===== config.mk =====
export PLATFORM = ihp-sg13g2
export DESIGN_NAME = harmonic_scheduler
export DESIGN_NICKNAME = d
export VERILOG_FILES = /design/src/rtl/harmonic_scheduler.sv
export SDC_FILE = /design/constraint.sdc
export NUM_CORES = 1
export LEC_CHECK = 0
export ABC_AREA = 1
export BUFFER_PORTS_ARGS = -buffer_cell sg13g2_buf_2
export CORE_MARGIN = 20
export CORE_UTILIZATION = 50
export CTS_CLUSTER_SIZE = 5
export DETAILED_ROUTE_END_ITERATION = 16
export PLACE_DENSITY = 0.76
export SETUP_SLACK_MARGIN = 0.5
export SLEW_MARGIN = 20
export SYNTH_ARGS = -nofsm -noshare
export SYNTH_HDL_FRONTEND = slang
export SYNTH_SLANG_ARGS = --single-unit

===== constraint.sdc =====
create_clock -name clk -period 1.8 [get_ports clk]
set_clock_uncertainty 0.1 [all_clocks]
set_input_delay 0.18 -clock clk [delete_from_list [all_inputs] [get_ports clk]]
set_output_delay 0.18 -clock clk [all_outputs]
set_load 0.01 [all_outputs]

===== src/rtl/harmonic_scheduler.sv =====
`default_nettype none
// ============================================================================
//  Module      : harmonic_scheduler
//  Description : Sequences up to three harmonics of a note through a shared
//                harmonic engine, sums the engine results into an 18-bit
//                accumulator and publishes one saturated 16-bit mixed sample
//                per request.
//  Revision    : 1.0 - initial release
// ============================================================================
module harmonic_scheduler #(
    parameter int TIMEOUT = 255
) (
    input  logic        clk,
    input  logic        reset,
    input  logic        play_enable,
    input  logic        generate_next_sample,
    input  logic [19:0] step_size,
    input  logic [2:0]  harm_en,
    input  logic [5:0]  harm_weight,
    output logic        eng_go,
    output logic [1:0]  eng_sel,
    output logic [19:0] eng_step_size,
    output logic [1:0]  eng_weight,
    input  logic [15:0] eng_sample,
    input  logic        eng_ready,
    output logic [15:0] mix_out,
    output logic        sample_ready,
    output logic        busy,
    output logic        overrun,
    output logic        timeout_err
);

    // Wait counter runs 0 .. TIMEOUT-1; the last value ends the wait.
    localparam int c_cnt_w = (TIMEOUT > 1) ? $clog2(TIMEOUT) : 1;
    localparam logic [c_cnt_w-1:0] c_last = c_cnt_w'(TIMEOUT - 1);

    typedef enum logic [2:0] {
        S_IDLE  = 3'd0,
        S_ISSUE = 3'd1,
        S_WAIT  = 3'd2,
        S_NEXT  = 3'd3,
        S_DONE  = 3'd4
    } state_t;

    state_t              r_state;
    logic [1:0]          r_k;
    logic signed [17:0]  r_acc;
    logic [c_cnt_w-1:0]  r_wait_cnt;

    logic [2:0]          w_above;
    logic [2:0]          w_first;
    logic [2:0]          w_next;
    logic [2:0]          w_load;
    logic [1:0]          w_load_k;
    logic                w_load_hit;
    logic [19:0]         w_load_step;
    logic [1:0]          w_load_weight;
    logic [15:0]         w_sat;

    // Returns {hit, k} for the lowest set bit of the mask.
    function automatic logic [2:0] pick_lowest(input logic [2:0] m);
        if (m[0])      return 3'b100;
        else if (m[1]) return 3'b101;
        else if (m[2]) return 3'b110;
        else           return 3'b000;
    endfunction

    assign busy = (r_state != S_IDLE);

    // Harmonic selection, per-harmonic engine operands and output saturation.
    always_comb begin
        w_above       = 3'b000;
        w_load_step   = step_size;
        w_load_weight = harm_weight[1:0];
        w_sat         = r_acc[15:0];

        case (r_k)
            2'd0:    w_above = 3'b110;
            2'd1:    w_above = 3'b100;
            default: w_above = 3'b000;
        endcase

        w_first    = pick_lowest(harm_en);
        w_next     = pick_lowest(harm_en & w_above);
        w_load     = (r_state == S_IDLE) ? w_first : w_next;
        w_load_k   = w_load[1:0];
        w_load_hit = w_load[2];

        // Multiply by (k+1) with shifts and one add, truncated to 20 bits.
        case (w_load_k)
            2'd0: begin
                w_load_step   = step_size;
                w_load_weight = harm_weight[1:0];
            end
            2'd1: begin
                w_load_step   = {step_size[18:0], 1'b0};
                w_load_weight = harm_weight[3:2];
            end
            default: begin
                w_load_step   = step_size + {step_size[18:0], 1'b0};
                w_load_weight = harm_weight[5:4];
            end
        endcase

        if (r_acc > 18'sd32767)
            w_sat = 16'h7FFF;
        else if (r_acc < -18'sd32768)
            w_sat = 16'h8000;
    end

    // Sequencer: issues each enabled harmonic, collects results, publishes the mix.
    always_ff @(posedge clk or negedge reset) begin
        if (!reset) begin
            r_state       <= S_IDLE;
            r_k           <= 2'd0;
            r_acc         <= '0;
            r_wait_cnt    <= '0;
            eng_go        <= 1'b0;
            eng_sel       <= 2'd0;
            eng_step_size <= 20'd0;
            eng_weight    <= 2'd0;
            mix_out       <= 16'd0;
            sample_ready  <= 1'b0;
            overrun       <= 1'b0;
            timeout_err   <= 1'b0;
        end else begin
            eng_go       <= 1'b0;
            sample_ready <= 1'b0;

            if (generate_next_sample && (r_state != S_IDLE))
                overrun <= 1'b1;

            if ((r_state != S_IDLE) && !play_enable) begin
                // Note released mid-sequence: abandon the sample entirely.
                r_state <= S_IDLE;
                r_acc   <= '0;
                mix_out <= 16'd0;
            end else begin
                case (r_state)
                    S_IDLE: begin
                        if (generate_next_sample) begin
                            if (!play_enable) begin
                                mix_out      <= 16'd0;
                                sample_ready <= 1'b1;
                            end else begin
                                r_acc <= '0;
                                if (w_load_hit) begin
                                    r_state       <= S_ISSUE;
                                    r_k           <= w_load_k;
                                    eng_go        <= 1'b1;
                                    eng_sel       <= w_load_k;
                                    eng_step_size <= w_load_step;
                                    eng_weight    <= w_load_weight;
                                end else begin
                                    r_state <= S_DONE;
                                end
                            end
                        end
                    end
                    S_ISSUE: begin
                        r_state    <= S_WAIT;
                        r_wait_cnt <= '0;
                    end
                    S_WAIT: begin
                        if (eng_ready) begin
                            r_acc   <= r_acc + {{2{eng_sample[15]}}, eng_sample};
                            r_state <= S_NEXT;
                        end else if (r_wait_cnt == c_last) begin
                            timeout_err <= 1'b1;
                            r_state     <= S_NEXT;
                        end else begin
                            r_wait_cnt <= r_wait_cnt + 1'b1;
                        end
                    end
                    S_NEXT: begin
                        if (w_load_hit) begin
                            r_state       <= S_ISSUE;
                            r_k           <= w_load_k;
                            eng_go        <= 1'b1;
                            eng_sel       <= w_load_k;
                            eng_step_size <= w_load_step;
                            eng_weight    <= w_load_weight;
                        end else begin
                            r_state <= S_DONE;
                        end
                    end
                    S_DONE: begin
                        mix_out      <= w_sat;
                        sample_ready <= 1'b1;
                        r_state      <= S_IDLE;
                    end
                    default: r_state <= S_IDLE;
                endcase
            end
        end
    end

endmodule
`default_nettype wire


==> results.md, run 1 <==
* Top achievable clock speed at 499 MHz
* Cell Area, Synth at 0.00861 sq mm
* Initial antenna violation count at 0
* Die Y at 171 um
* TritonCTS clock tree: built
* Hold Path Depth at 3
* Critical path, cell by cell: xnor2_1, nor2b_2, nand2_2, nand2_2, nand2_2, nand2_2, nand2_2, nand2_2, nand2_2, nand2_2, nand3_1, nand2_2, nand3_1, nand2_1, buf_1, buf_1, buf_1, buf_1, buf_1, a21oi_1, o21ai_1
* Area of placed instances at 0.00986 sq mm
* First-pass GRT wire length at 33,400 um
* Worst-Margin Slew at 0.352 ns
* Combinational power share at 44.7%
* CTS clock-pin slew for the worst setup and hold paths at 0.03 ns
* Drt total wl at 25,800 um
* Top cells by count, synth: nand2_1, o21ai_1, inv_1
* Crit Path Class: reg2reg
* Final Hold Viols at 0
* Setup WS post-layout at -0.204 ns
* Final setup viols at 7
* Worst reg2reg path depth at 21
* Port bufs at 94
* WP depth at 21
* Inst Count DP at 797
* FF-to-FF setup slack at -0.20 ns
* Ports at 95
* DRC violation count after routing at 0
* Row count at 34
* DRT Pass-1 Iters at 5
* Tap Cells at 0
* Leakage at 379 nW
* Worst skew pair latency at 0.33 ns
* Crit path DAT at 2.10 ns
* Critical-path top delay cell: dfrbpq_2
* Drt initial violations at 581
* Max-fanout violation count at 1
* Post-DRT Antenna Nets at 0
* Failing checks: max-fanout violations, negative setup slack
* Count of cell types in the netlist at 29
* Drt wl/cell at 25.5 um
* Yosys warns at 1
* Setup crit end kind: flop
* Count leader, synth: nand2_1
* Crit start category: flop
* CP max stage delay at 0.20 ns
* Hold Slack at 0.00804 ns
* Starting Density at 51.1%
* Final worst-path cycle share at 111%
* Gr usage total at 9.95%
* VDD IR max at 0.0158 V
* Seq/Total Area, Yosys at 41.5%
* Synth Flop Type: dfrbpq_1
* Max clock buf depth at 2
* Sw Ratio at 31.3%
* Sequential Power Share at 39.1%
* Crit path time final at 2.00 ns
* Die area at 0.0293 sq mm
* Top cells by area, synth: dfrbpq_1, o21ai_1, nand2_1, inv_1, a21oi_1
* P&R area growth vs syn at 47.8%
* Family with the most delay on the worst path: simple AND/OR/NAND/NOR gates
* MaxCap Viol Count at 0
* Worst hold-check path type: in2reg
* Syn Inst Count at 658
* Min-Delay Endpoint: mix_out[15]
* Sw power at 2.35 mW
* Fraction of layout cells with a size suffix above 1 at 28.2%
* CTS buffer count at 17
* Post-route total power at 7.51 mW
* Hold Path Origin: play_enable
* Yosys reg bits at 73
* Area fraction of the dominant cell type after synthesis at 41.5%
* Hpwl dp at 14,500 um
* Syn_area_per_cell at 13.1 sq um
* Pin count of the biggest net entering global routing at 17
* Post-Syn Nets at 708
* Slew Limit Fails at 0
* Cell taking the most area after synthesis: dfrbpq_1
* Most used cell, CP: nand2_2
* RSZ-0062 raised after global routing: yes
* Clk root buf: buf_4
* Post-route cell area at 0.0127 sq mm
* Clock Power Share at 16.2%
* Vias/cell at 6.19
* Worst rel slew slack at 85.9%
* Buf/Inv on CP at 5
* Total global routing overflow at 0
* Diodes inserted at 0
* Die Wd at 171 um
* Critical Path RT at 1.90 ns
* Crit Path Max Fanout at 4
* DR vias at 6,244
* R2r endpoint: r_acc[13]
* Run status: finished with violations
* H-tree Lvls at 4
* Clk sinks at 73
* Vias in the first global route at 5,275
* Final Wtd Congestion at 0.526
* Fin cells at 1,009
* Final net count at 1,047
* Core box area at 0.0168 sq mm
* Pwr Density at 590 mW/mm^2
* Worst r2r src: r_acc[1]
* Int Pwr at 5.16 mW
[power by group through the flow]
stage / Sequential, mW / Combinational, mW / Clock [mW]
floorplan: 2.96 / 1.33 / 0
global placement: 2.93 / 1.86 / 0
detailed placement: 2.94 / 1.92 / 0
CTS: 2.92 / 2.67 / 1.21
global route: 2.96 / 3.58 / 1.29
finish: 2.94 / 3.36 / 1.22
[worst min-delay path, delay by kind of cell]
family	cells	cell delay, ns
AND/OR/NAND/NOR	1	0.08
AO/OA/AOI/OAI	1	0.06
buffers and inverters	1	0.08
[final cells by class]
type,instances,area (sq um)
Multi-Input combinational cell,460,4590
Fill cell,683,4120
Sequential cell,73,3590
Timing Repair Buffer,350,3490
Inverter,95,568
Clock buffer,24,443
Clock inverter,7,38.1
[metrics by stage]
stage	worst slack (ns)	TNS [ns]	utilization (%)
floorplan	0.0582	0	-
global placement	-0.0286	-0.0472	58.6
detailed placement	-0.112	-0.353	58.6
CTS	-0.0225	-0.0292	70.7
global route	-0.323	-1.95	75.5
finish	-0.204	-1.15	75.5
[logic make-up after synthesis]
| family | synth area share [%] |
|---|---|
| AO/OA/AOI/OAI | 20.1 |
| XOR/XNOR | 4.22 |
| buffers and inverters | 9.46 |
| flip-flops | 41.5 |
| multiplexers | 0.211 |
| AND/OR/NAND/NOR | 24.5 |
[sequential cells by signal, summed over array words and instances, names as in the netlist]
register	flops
eng_go	1
eng_step_size	20
eng_weight	2
mix_out	16
overrun	1
r_acc	18
r_k	2
r_state	3
r_wait_cnt	8
sample_ready	1
timeout_err	1
[how the worst max path moves through the flow]
stage                  startpoint  slack, ns                end
finish                   r_acc[1]      -0.20          r_acc[13]
CTS                      r_acc[1]      -0.02          r_acc[16]
global route             r_acc[1]      -0.32          r_acc[16]
detailed placement  eng_sample[1]      -0.11          r_acc[16]
floorplan            step_size[4]       0.06  eng_step_size[16]
global placement    eng_sample[1]      -0.03          r_acc[16]
[repair_timing]
| item | 4_1_cts | 5_1_grt |
|---|---|---|
| endpoints found under the hold margin | 5 | 0 |
| hold buffers | 5 | 0 |
| endpoints found under the setup margin | 56 | 63 |
| resized for setup | 107 | 71 |
| pin swaps | 56 | 44 |
| setup buffers | 117 | 59 |
[layer usage]
| layer | routed length [um] | vias to the layer above | part of all wire (%) | global-route usage (%) |
|---|---|---|---|---|
| Metal2 | 13500 | 2864 | 52 | 27.3 |
| Metal1 | - | 2910 | - | - |
| Metal4 | 2920 | 10 | 11 | 0.551 |
| Metal3 | 9330 | 460 | 36 | 13.6 |
| Metal5 | 31 | - | 0.12 | 0 |
[cells in the final DEF (no fill, tap or decap), types with 28 or more instances in the layout]
cell / Yosys / layout
nand3_1: 36 / 36
nor2_1: 46 / 31
o21ai_1: 98 / 98
buf_2: 5 / 119
buf_8: 2 / 44
dfrbpq_1: 73 / 67
buf_1: 22 / 198
nand2_2: 9 / 44
inv_1: 95 / 90
a21oi_1: 49 / 28
nand2_1: 99 / 64
(Power assumes the default switching activity.)
==> run 2: changes to the inputs <==
==> constraint.sdc (replaced) <==
create_clock -name clk -period 1.8 [get_ports clk]
set_clock_uncertainty 0.1 [all_clocks]
set_input_delay 0.36 -clock clk [delete_from_list [all_inputs] [get_ports clk]]
set_output_delay 0.36 -clock clk [all_outputs]
set_load 0.01 [all_outputs]
==> results.md, run 2 (synthesized netlist as in run 1, its figures left out) <==
* Run status: finished with violations (unchanged)
* Failing checks: max-fanout violations, negative setup slack (unchanged)
* DRC violation count after routing at 0 (unchanged)
* Pin count of the biggest net entering global routing at 17 (unchanged)
* Most used cell, CP: nand2_2 (unchanged)
* CTS clock-pin slew for the worst setup and hold paths at 0.04 ns (was 0.03 ns)
* Crit path DAT at 2.35 ns (was 2.10 ns)
* CP max stage delay at 0.22 ns (was 0.20 ns)
* CTS buffer count at 17 (unchanged)
* Leakage at 355 nW (was 379 nW)
* Most frequent cells in the layout: buf_1, buf_2, o21ai_1, inv_1, dfrbpq_1 (unchanged)
* RSZ-0062 raised after global routing: yes (unchanged)
* MaxCap Viol Count at 0 (unchanged)
* Worst reg2reg path depth at 22 (was 21)
* DRT Pass-1 Iters at 5 (unchanged)
* Max-fanout violation count at 1 (unchanged)
* Hold Buf Count CTS at 0 (was 5)
* Final worst-path cycle share at 124% (was 111%)
* Drt initial violations at 611 (was 581)
* Crit start category: flop (unchanged)
* Setup WS post-layout at -0.432 ns (was -0.204 ns)
* Core box area at 0.0168 sq mm (unchanged)
* Slew Limit Fails at 0 (unchanged)
* Diodes inserted at 0 (unchanged)
* Worst r2r src: r_acc[1] (unchanged)
* Vias in the first global route at 5,852 (was 5,275)
* Inst Count DP at 826 (was 797)
* Clk sinks at 73 (unchanged)
* Critical Path RT at 1.92 ns (was 1.90 ns)
* Fin cells at 1,076 (was 1,009)
* WP depth at 22 (was 21)
* Pwr Density at 579 mW/mm^2 (was 590 mW/mm^2)
* Row count at 34 (unchanged)
* Die area at 0.0293 sq mm (unchanged)
* P&R area growth vs syn at 56.0% (was 47.8%)
* Final Hold Viols at 0 (unchanged)
* FF-to-FF setup slack at -0.43 ns (was -0.20 ns)
* TritonCTS clock tree: built (unchanged)
* Die Wd at 171 um (unchanged)
* Buf/Inv on CP at 1 (was 5)
* Crit Path Class: reg2reg (unchanged)
* DR vias at 6,832 (was 6,244)
* First-pass GRT wire length at 39,300 um (was 33,400 um)
* Top achievable clock speed at 448 MHz (was 499 MHz)
* Final setup viols at 13 (was 7)
* Final Wtd Congestion at 0.537 (was 0.526)
* WL Metal2 at 14,400 um (was 13,500 um)
* Drt wl/cell at 27.8 um (was 25.5 um)
* Ports at 95 (unchanged)
* Worst hold-check path type: in2async (was in2reg)
* Max clock buf depth at 2 (unchanged)
* Biggest regs: eng_step_size: 20 flops, r_acc: 18 flops, mix_out: 16 flops (unchanged)
* Metal3 wire length at 10,300 um (was 9330 um)
* Crit. Startpoint: r_acc[1] (unchanged)
* Final Core Density at 79.7% (was 75.5%)
* Critical-path top delay cell: dfrbpq_2 (unchanged)
* Initial antenna violation count at 0 (unchanged)
* Post-DRT Antenna Nets at 0 (unchanged)
* Crit Path Max Fanout at 4 (unchanged)
* Setup crit end kind: flop (unchanged)
* Final net count at 1,113 (was 1,047)
* Vias/cell at 6.35 (was 6.19)
* Gr usage total at 11.9% (was 9.95%)
* Biggest register: eng_step_size (unchanged)
* Tap Cells at 0 (unchanged)
* H-tree Lvls at 4 (unchanged)
* Worst rel slew slack at 89.3% (was 85.9%)
* WL Metal4 at 5150 um (was 2920 um)
* Total negative setup slack at -3.75 ns (was -1.15 ns)
* Clk root buf: buf_4 (unchanged)
* Starting Density at 51.1% (unchanged)
* CP Capture Point: r_acc[17] (was r_acc[13])
* Drt total wl at 30,000 um (was 25,800 um)
* Worst skew pair latency at 0.35 ns (was 0.33 ns)
* Hpwl dp at 14,600 um (was 14,500 um)
* Family with the most delay on the worst path: simple AND/OR/NAND/NOR gates (unchanged)
* Fraction of layout cells with a size suffix above 1 at 28.3% (was 28.2%)
* Crit path time final at 2.23 ns (was 2.00 ns)
* Worst-Margin Slew at 0.269 ns (was 0.352 ns)
* Die Y at 171 um (unchanged)
* VDD IR max at 0.00618 V (was 0.0158 V)
* Critical path, cell by cell: buf_1, nand2_1, nor2_1, nor2_2, nand2_2, nand2_2, nand2_2, nand2_2, nand2_2, nand2_2, nand2_2, nand3_1, nand2_1, nand3_1, nand2_1, nand3_1, nand2_2, nand2_2, nand2_2, nand3_1, nand2_1, nor2b_2 (was xnor2_1, nor2b_2, nand2_2, nand2_2, nand2_2, nand2_2, nand2_2, nand2_2, nand2_2, nand2_2, nand3_1, nand2_2, nand3_1, nand2_1, buf_1, buf_1, buf_1, buf_1, buf_1, a21oi_1, o21ai_1)
* Port bufs at 94 (unchanged)
* Max FFs per register at 20 (unchanged)
* Total global routing overflow at 0 (unchanged)
* R2r endpoint: r_acc[17] (was r_acc[13])
* Most common cell after layout, fill and taps aside: buf_1 (unchanged)
* Filler cell count at 582 (was 683)
## run 2: cell types whose count changed in the layout (fill, tap and decap cells not counted), sizes merged
cell,delta
buf,+72
dlygate4sd3,-5
## run 2: where the power goes
part           total [mW]  switching, mW  internal (mW)
Combinational        3.58           1.79           1.79
Clock                1.26          0.526          0.732
Sequential           2.94          0.178           2.76
Total                7.78           2.50           5.28
## run 2: stage by stage
step	setup slack [ns]	hold slack, ns	instance area, sq um	power, mW
after floorplan	-0.122	0.170	8940	4.30
after global placement	-0.230	0.173	10100	4.84
after detailed placement	-0.315	0.179	10100	4.91
after CTS	-0.0143	0.126	12700	7.05
after global routing	-0.514	0.122	13400	8.09
final	-0.432	0.128	13400	7.78
## run 2: area by class of cell
type	instances	area, sq um	area share, %
inverters	95	591	4.40
multi-input cells	460	4590	34.2
flip-flops and latches	73	3580	26.7
repair buffers	416	4170	31.1
clock inverters	7	38.1	0.284
clock buffers	25	450	3.35
## run 2: worst min path at each step
stage	slack, ns	end
floorplan	0.17	r_state[1]
global placement	0.17	overrun
detailed placement	0.18	timeout_err
CTS	0.13	eng_weight[1]
global route	0.12	mix_out[5]
finish	0.13	eng_weight[1]
## run 2: metal layers
| layer | vias to the layer above | part of all wire, % | global-route usage (%) |
|---|---|---|---|
| Metal4 | 24 | 17 | 1.97 |
| Metal2 | 3107 | 48 | 33.0 |
| Metal1 | 3031 | - | - |
| Metal5 | - | 0.31 | 0 |
| Metal3 | 670 | 34 | 15.1 |
## run 2: repair_timing
item / in CTS / in global routing
endpoints found under the setup margin: 55 / 70
cloned: 0 / 0
setup buffers: 179 / 39
pin swaps: 40 / 42
gates resized for setup: 117 / 81
==> run 3: changes to the inputs <==
--- a/config.mk
+++ b/config.mk
@@ -11,7 +11,7 @@
 export CORE_UTILIZATION = 50
 export CTS_CLUSTER_SIZE = 5
 export DETAILED_ROUTE_END_ITERATION = 16
-export PLACE_DENSITY = 0.76
+export PLACE_DENSITY = 0.73
 export SETUP_SLACK_MARGIN = 0.5
 export SLEW_MARGIN = 20
 export SYNTH_ARGS = -nofsm -noshare
==> constraint.sdc (replaced) <==
create_clock -name clk -period 2.4 [get_ports clk]
set_clock_uncertainty 0.1 [all_clocks]
set_input_delay 0.48 -clock clk [delete_from_list [all_inputs] [get_ports clk]]
set_output_delay 0.48 -clock clk [all_outputs]
set_load 0.01 [all_outputs]
==> results.md, run 3 (synthesized netlist as in run 1, its figures left out) <==
* Fraction of layout cells with a size suffix above 1 at 19.1% (was 28.3%)
* Max-fanout violation count at 1 (unchanged)
* Clk root buf: buf_4 (unchanged)
* DR vias at 5,297 (was 6,832)
* Slew Limit Fails at 0 (unchanged)
* Max FFs per register at 20 (unchanged)
* Worst-Margin Slew at 0.351 ns (was 0.269 ns)
* Core box area at 0.0168 sq mm (unchanged)
* Row count at 34 (unchanged)
* TritonCTS clock tree: built (unchanged)
* Crit Path Max Fanout at 3 (was 4)
* Gr usage total at 8.72% (was 11.9%)
* Drt total wl at 20,300 um (was 30,000 um)
* DRT Pass-1 Iters at 5 (unchanged)
* WL Metal4 at 1340 um (was 5150 um)
* Hpwl dp at 13,900 um (was 14,600 um)
* Starting Density at 51.1% (unchanged)
* Drt initial violations at 407 (was 611)
* Pwr Density at 419 mW/mm^2 (was 579 mW/mm^2)
* CTS buffer count at 17 (unchanged)
* Critical-path top delay cell: xor2_1 (was dfrbpq_2)
* Filler cell count at 903 (was 582)
* Ports at 95 (unchanged)
* Worst rel slew slack at 86.0% (was 89.3%)
* Final Wtd Congestion at 0.546 (was 0.537)
* Worst hold-check path type: reg2reg (was in2async)
* Drt wl/cell at 23.0 um (was 27.8 um)
* Die area at 0.0293 sq mm (unchanged)
* Port bufs at 94 (unchanged)
* Crit path time final at 2.05 ns
* Critical Path RT at 2.51 ns (was 1.92 ns)
* Final setup viols at 0 (was 13)
* Family with the most delay on the worst path: buffers and inverters (was simple AND/OR/NAND/NOR gates)
* Final net count at 928 (was 1,113)
* Post-route cell area at 0.0108 sq mm (was 0.0134 sq mm)
* Total global routing overflow at 0 (unchanged)
* Final worst-path cycle share at 85.3%
* Crit Path Class: in2reg (was reg2reg)
* H-tree Lvls at 4 (unchanged)
* Run status: finished with violations (unchanged)
* Diodes inserted at 0 (unchanged)
* CP Capture Point: r_acc[6] (was r_acc[17])
* Hold Buf Count CTS at 0 (unchanged)
* Setup crit end kind: flop (unchanged)
* Biggest regs: eng_step_size: 20 flops, r_acc: 18 flops, mix_out: 16 flops (unchanged)
* Clk sinks at 73 (unchanged)
* Crit start category: input pin (was flop)
* Die Wd at 171 um (unchanged)
* Critical path, cell by cell: buf_2, xor2_1, nand2_2, nand2_2, nand2_2, nand2b_1, nand3b_1, nand2b_1, nand3_1, buf_1, buf_1, buf_1, buf_1, buf_1, buf_1, buf_1, buf_1, buf_1, buf_1, buf_1, buf_1, nand2_1, o21ai_1 (was buf_1, nand2_1, nor2_1, nor2_2, nand2_2, nand2_2, nand2_2, nand2_2, nand2_2, nand2_2, nand2_2, nand3_1, nand2_1, nand3_1, nand2_1, nand3_1, nand2_2, nand2_2, nand2_2, nand3_1, nand2_1, nor2b_2)
* Hold Path Origin: timeout_err
* DRC violation count after routing at 0 (unchanged)
* Pin count of the biggest net entering global routing at 17 (unchanged)
* Worst r2r src: r_acc[1] (unchanged)
* Die Y at 171 um (unchanged)
* Most frequent cells in the layout: buf_1, inv_1, o21ai_1, buf_2, nand2_1 (was buf_1, buf_2, o21ai_1, inv_1, dfrbpq_1)
* Max clock buf depth at 2 (unchanged)
* Failing checks: max-fanout violations (was max-fanout violations, negative setup slack)
* Metal3 wire length at 8390 um (was 10,300 um)
* Leakage at 432 nW (was 355 nW)
* Final Hold Viols at 0 (unchanged)
* Initial antenna violation count at 0 (unchanged)
* Post-DRT Antenna Nets at 0 (unchanged)
* CP max stage delay at 0.14 ns (was 0.22 ns)
* Worst reg2reg path depth at 22 (unchanged)
* Area of placed instances at 0.00944 sq mm (was 0.0101 sq mm)
* Worst skew pair latency at 0.33 ns (was 0.35 ns)
* FF-to-FF setup slack at 0.39 ns (was -0.43 ns)
* Vias in the first global route at 4,881 (was 5,852)
* WP depth at 23 (was 22)
* MaxCap Viol Count at 0 (unchanged)
* Crit. Startpoint: eng_sample[1] (was r_acc[1])
* First-pass GRT wire length at 29,700 um (was 39,300 um)
* Top achievable clock speed at 488 MHz
* CTS clock-pin slew for the worst setup and hold paths at 0.04 ns (about the same)
* Vias/cell at 6.00 (was 6.35)
* Buf/Inv on CP at 13 (was 1)
* Biggest register: eng_step_size (unchanged)
* RSZ-0062 raised after global routing: yes (unchanged)
* WL Metal2 at 10,600 um (was 14,400 um)
* Most common cell after layout, fill and taps aside: buf_1 (unchanged)
* Crit path DAT at 2.16 ns (was 2.35 ns)
* VDD IR max at 0.00657 V (was 0.00618 V)
* Tap Cells at 0 (unchanged)
* R2r endpoint: r_acc[6] (was r_acc[17])
* P&R area growth vs syn at 25.9% (was 56.0%)
* Most used cell, CP: buf_1 (was nand2_2)
* Total negative setup slack at 0 ns (was -3.75 ns)
## run 3: cell types whose count changed in the layout (fill, tap and decap cells not counted), sizes merged
cell and change:
buf -193
## run 3: power breakdown
part,internal (mW),switching [mW]
logic,0.593,0.901
clock network,0.510,0.344
registers,2.07,0.121
## run 3: worst min path at each step
| stage | end | slack [ns] | cells past startpoint |
|---|---|---|---|
| final | timeout_err | 0.18 | 1 |
| after global routing | timeout_err | 0.19 | 1 |
| after CTS | timeout_err | 0.19 | 1 |
| after detailed placement | timeout_err | 0.18 | 1 |
| after global placement | timeout_err | 0.17 | 1 |
| after floorplan | r_wait_cnt[6] | 0.18 | 2 |
## run 3: what timing repair did
action / 4_1_cts / 5_1_grt
setup buffers: 52 / 51
gates resized for setup: 7 / 39
setup endpoints to repair: 16 / 42
pin swaps: 5 / 22
gates cloned: 0 / 0
## run 3: final cells by class
class	instances	area, sq um	area share [%]
timing repair buffer	231	1950	18.0
inverter	95	524	4.84
sequential	73	3580	33.0
clock buffer	17	392	3.62
clock inverter	7	38.1	0.352
multi-input combinational	460	4350	40.1
## run 3: routing by layer
layer | share of wire (%) | GRT usage, % | vias up
Metal4 | 6.6 | 0.0787 | 2
Metal3 | 41 | 13.3 | 226
Metal5 | 0.020 | 0 | -
Metal2 | 52 | 22.6 | 2411
Metal1 | - | - | 2658
## run 3: worst reg2reg max path, stage delays in order, from the launching register on
cell and delay (ns):
dfrbpq_2 0.20, xor2_1 0.14, nand2_2 0.08, nand2_2 0.05, nand2_2 0.06, nand2b_1 0.07, nand3b_1 0.12, nand2b_1 0.09
nand3_1 0.10, buf_1 0.09, buf_1 0.06, buf_1 0.07, buf_1 0.07, buf_1 0.07, buf_1 0.06, buf_1 0.07
buf_1 0.06, buf_1 0.06, buf_1 0.06, buf_1 0.06, buf_1 0.06, nand2_1 0.04, o21ai_1 0.07
## run 3: through the flow
stage          worst slack (ns)  std cells  hold WS, ns  power [mW]  utilization [%]
4_1_cts                   0.501        832        0.186        4.44             61.0
5_1_grt                   0.246        883        0.194        4.77             64.4
3_3_place_gp              0.182        756        0.175        3.50             56.1
3_5_place_dp             0.0971        756        0.176        3.53             56.1
2_1_floorplan             0.357        658        0.176        3.06                -
6_report                  0.352        883        0.182        4.54             64.4
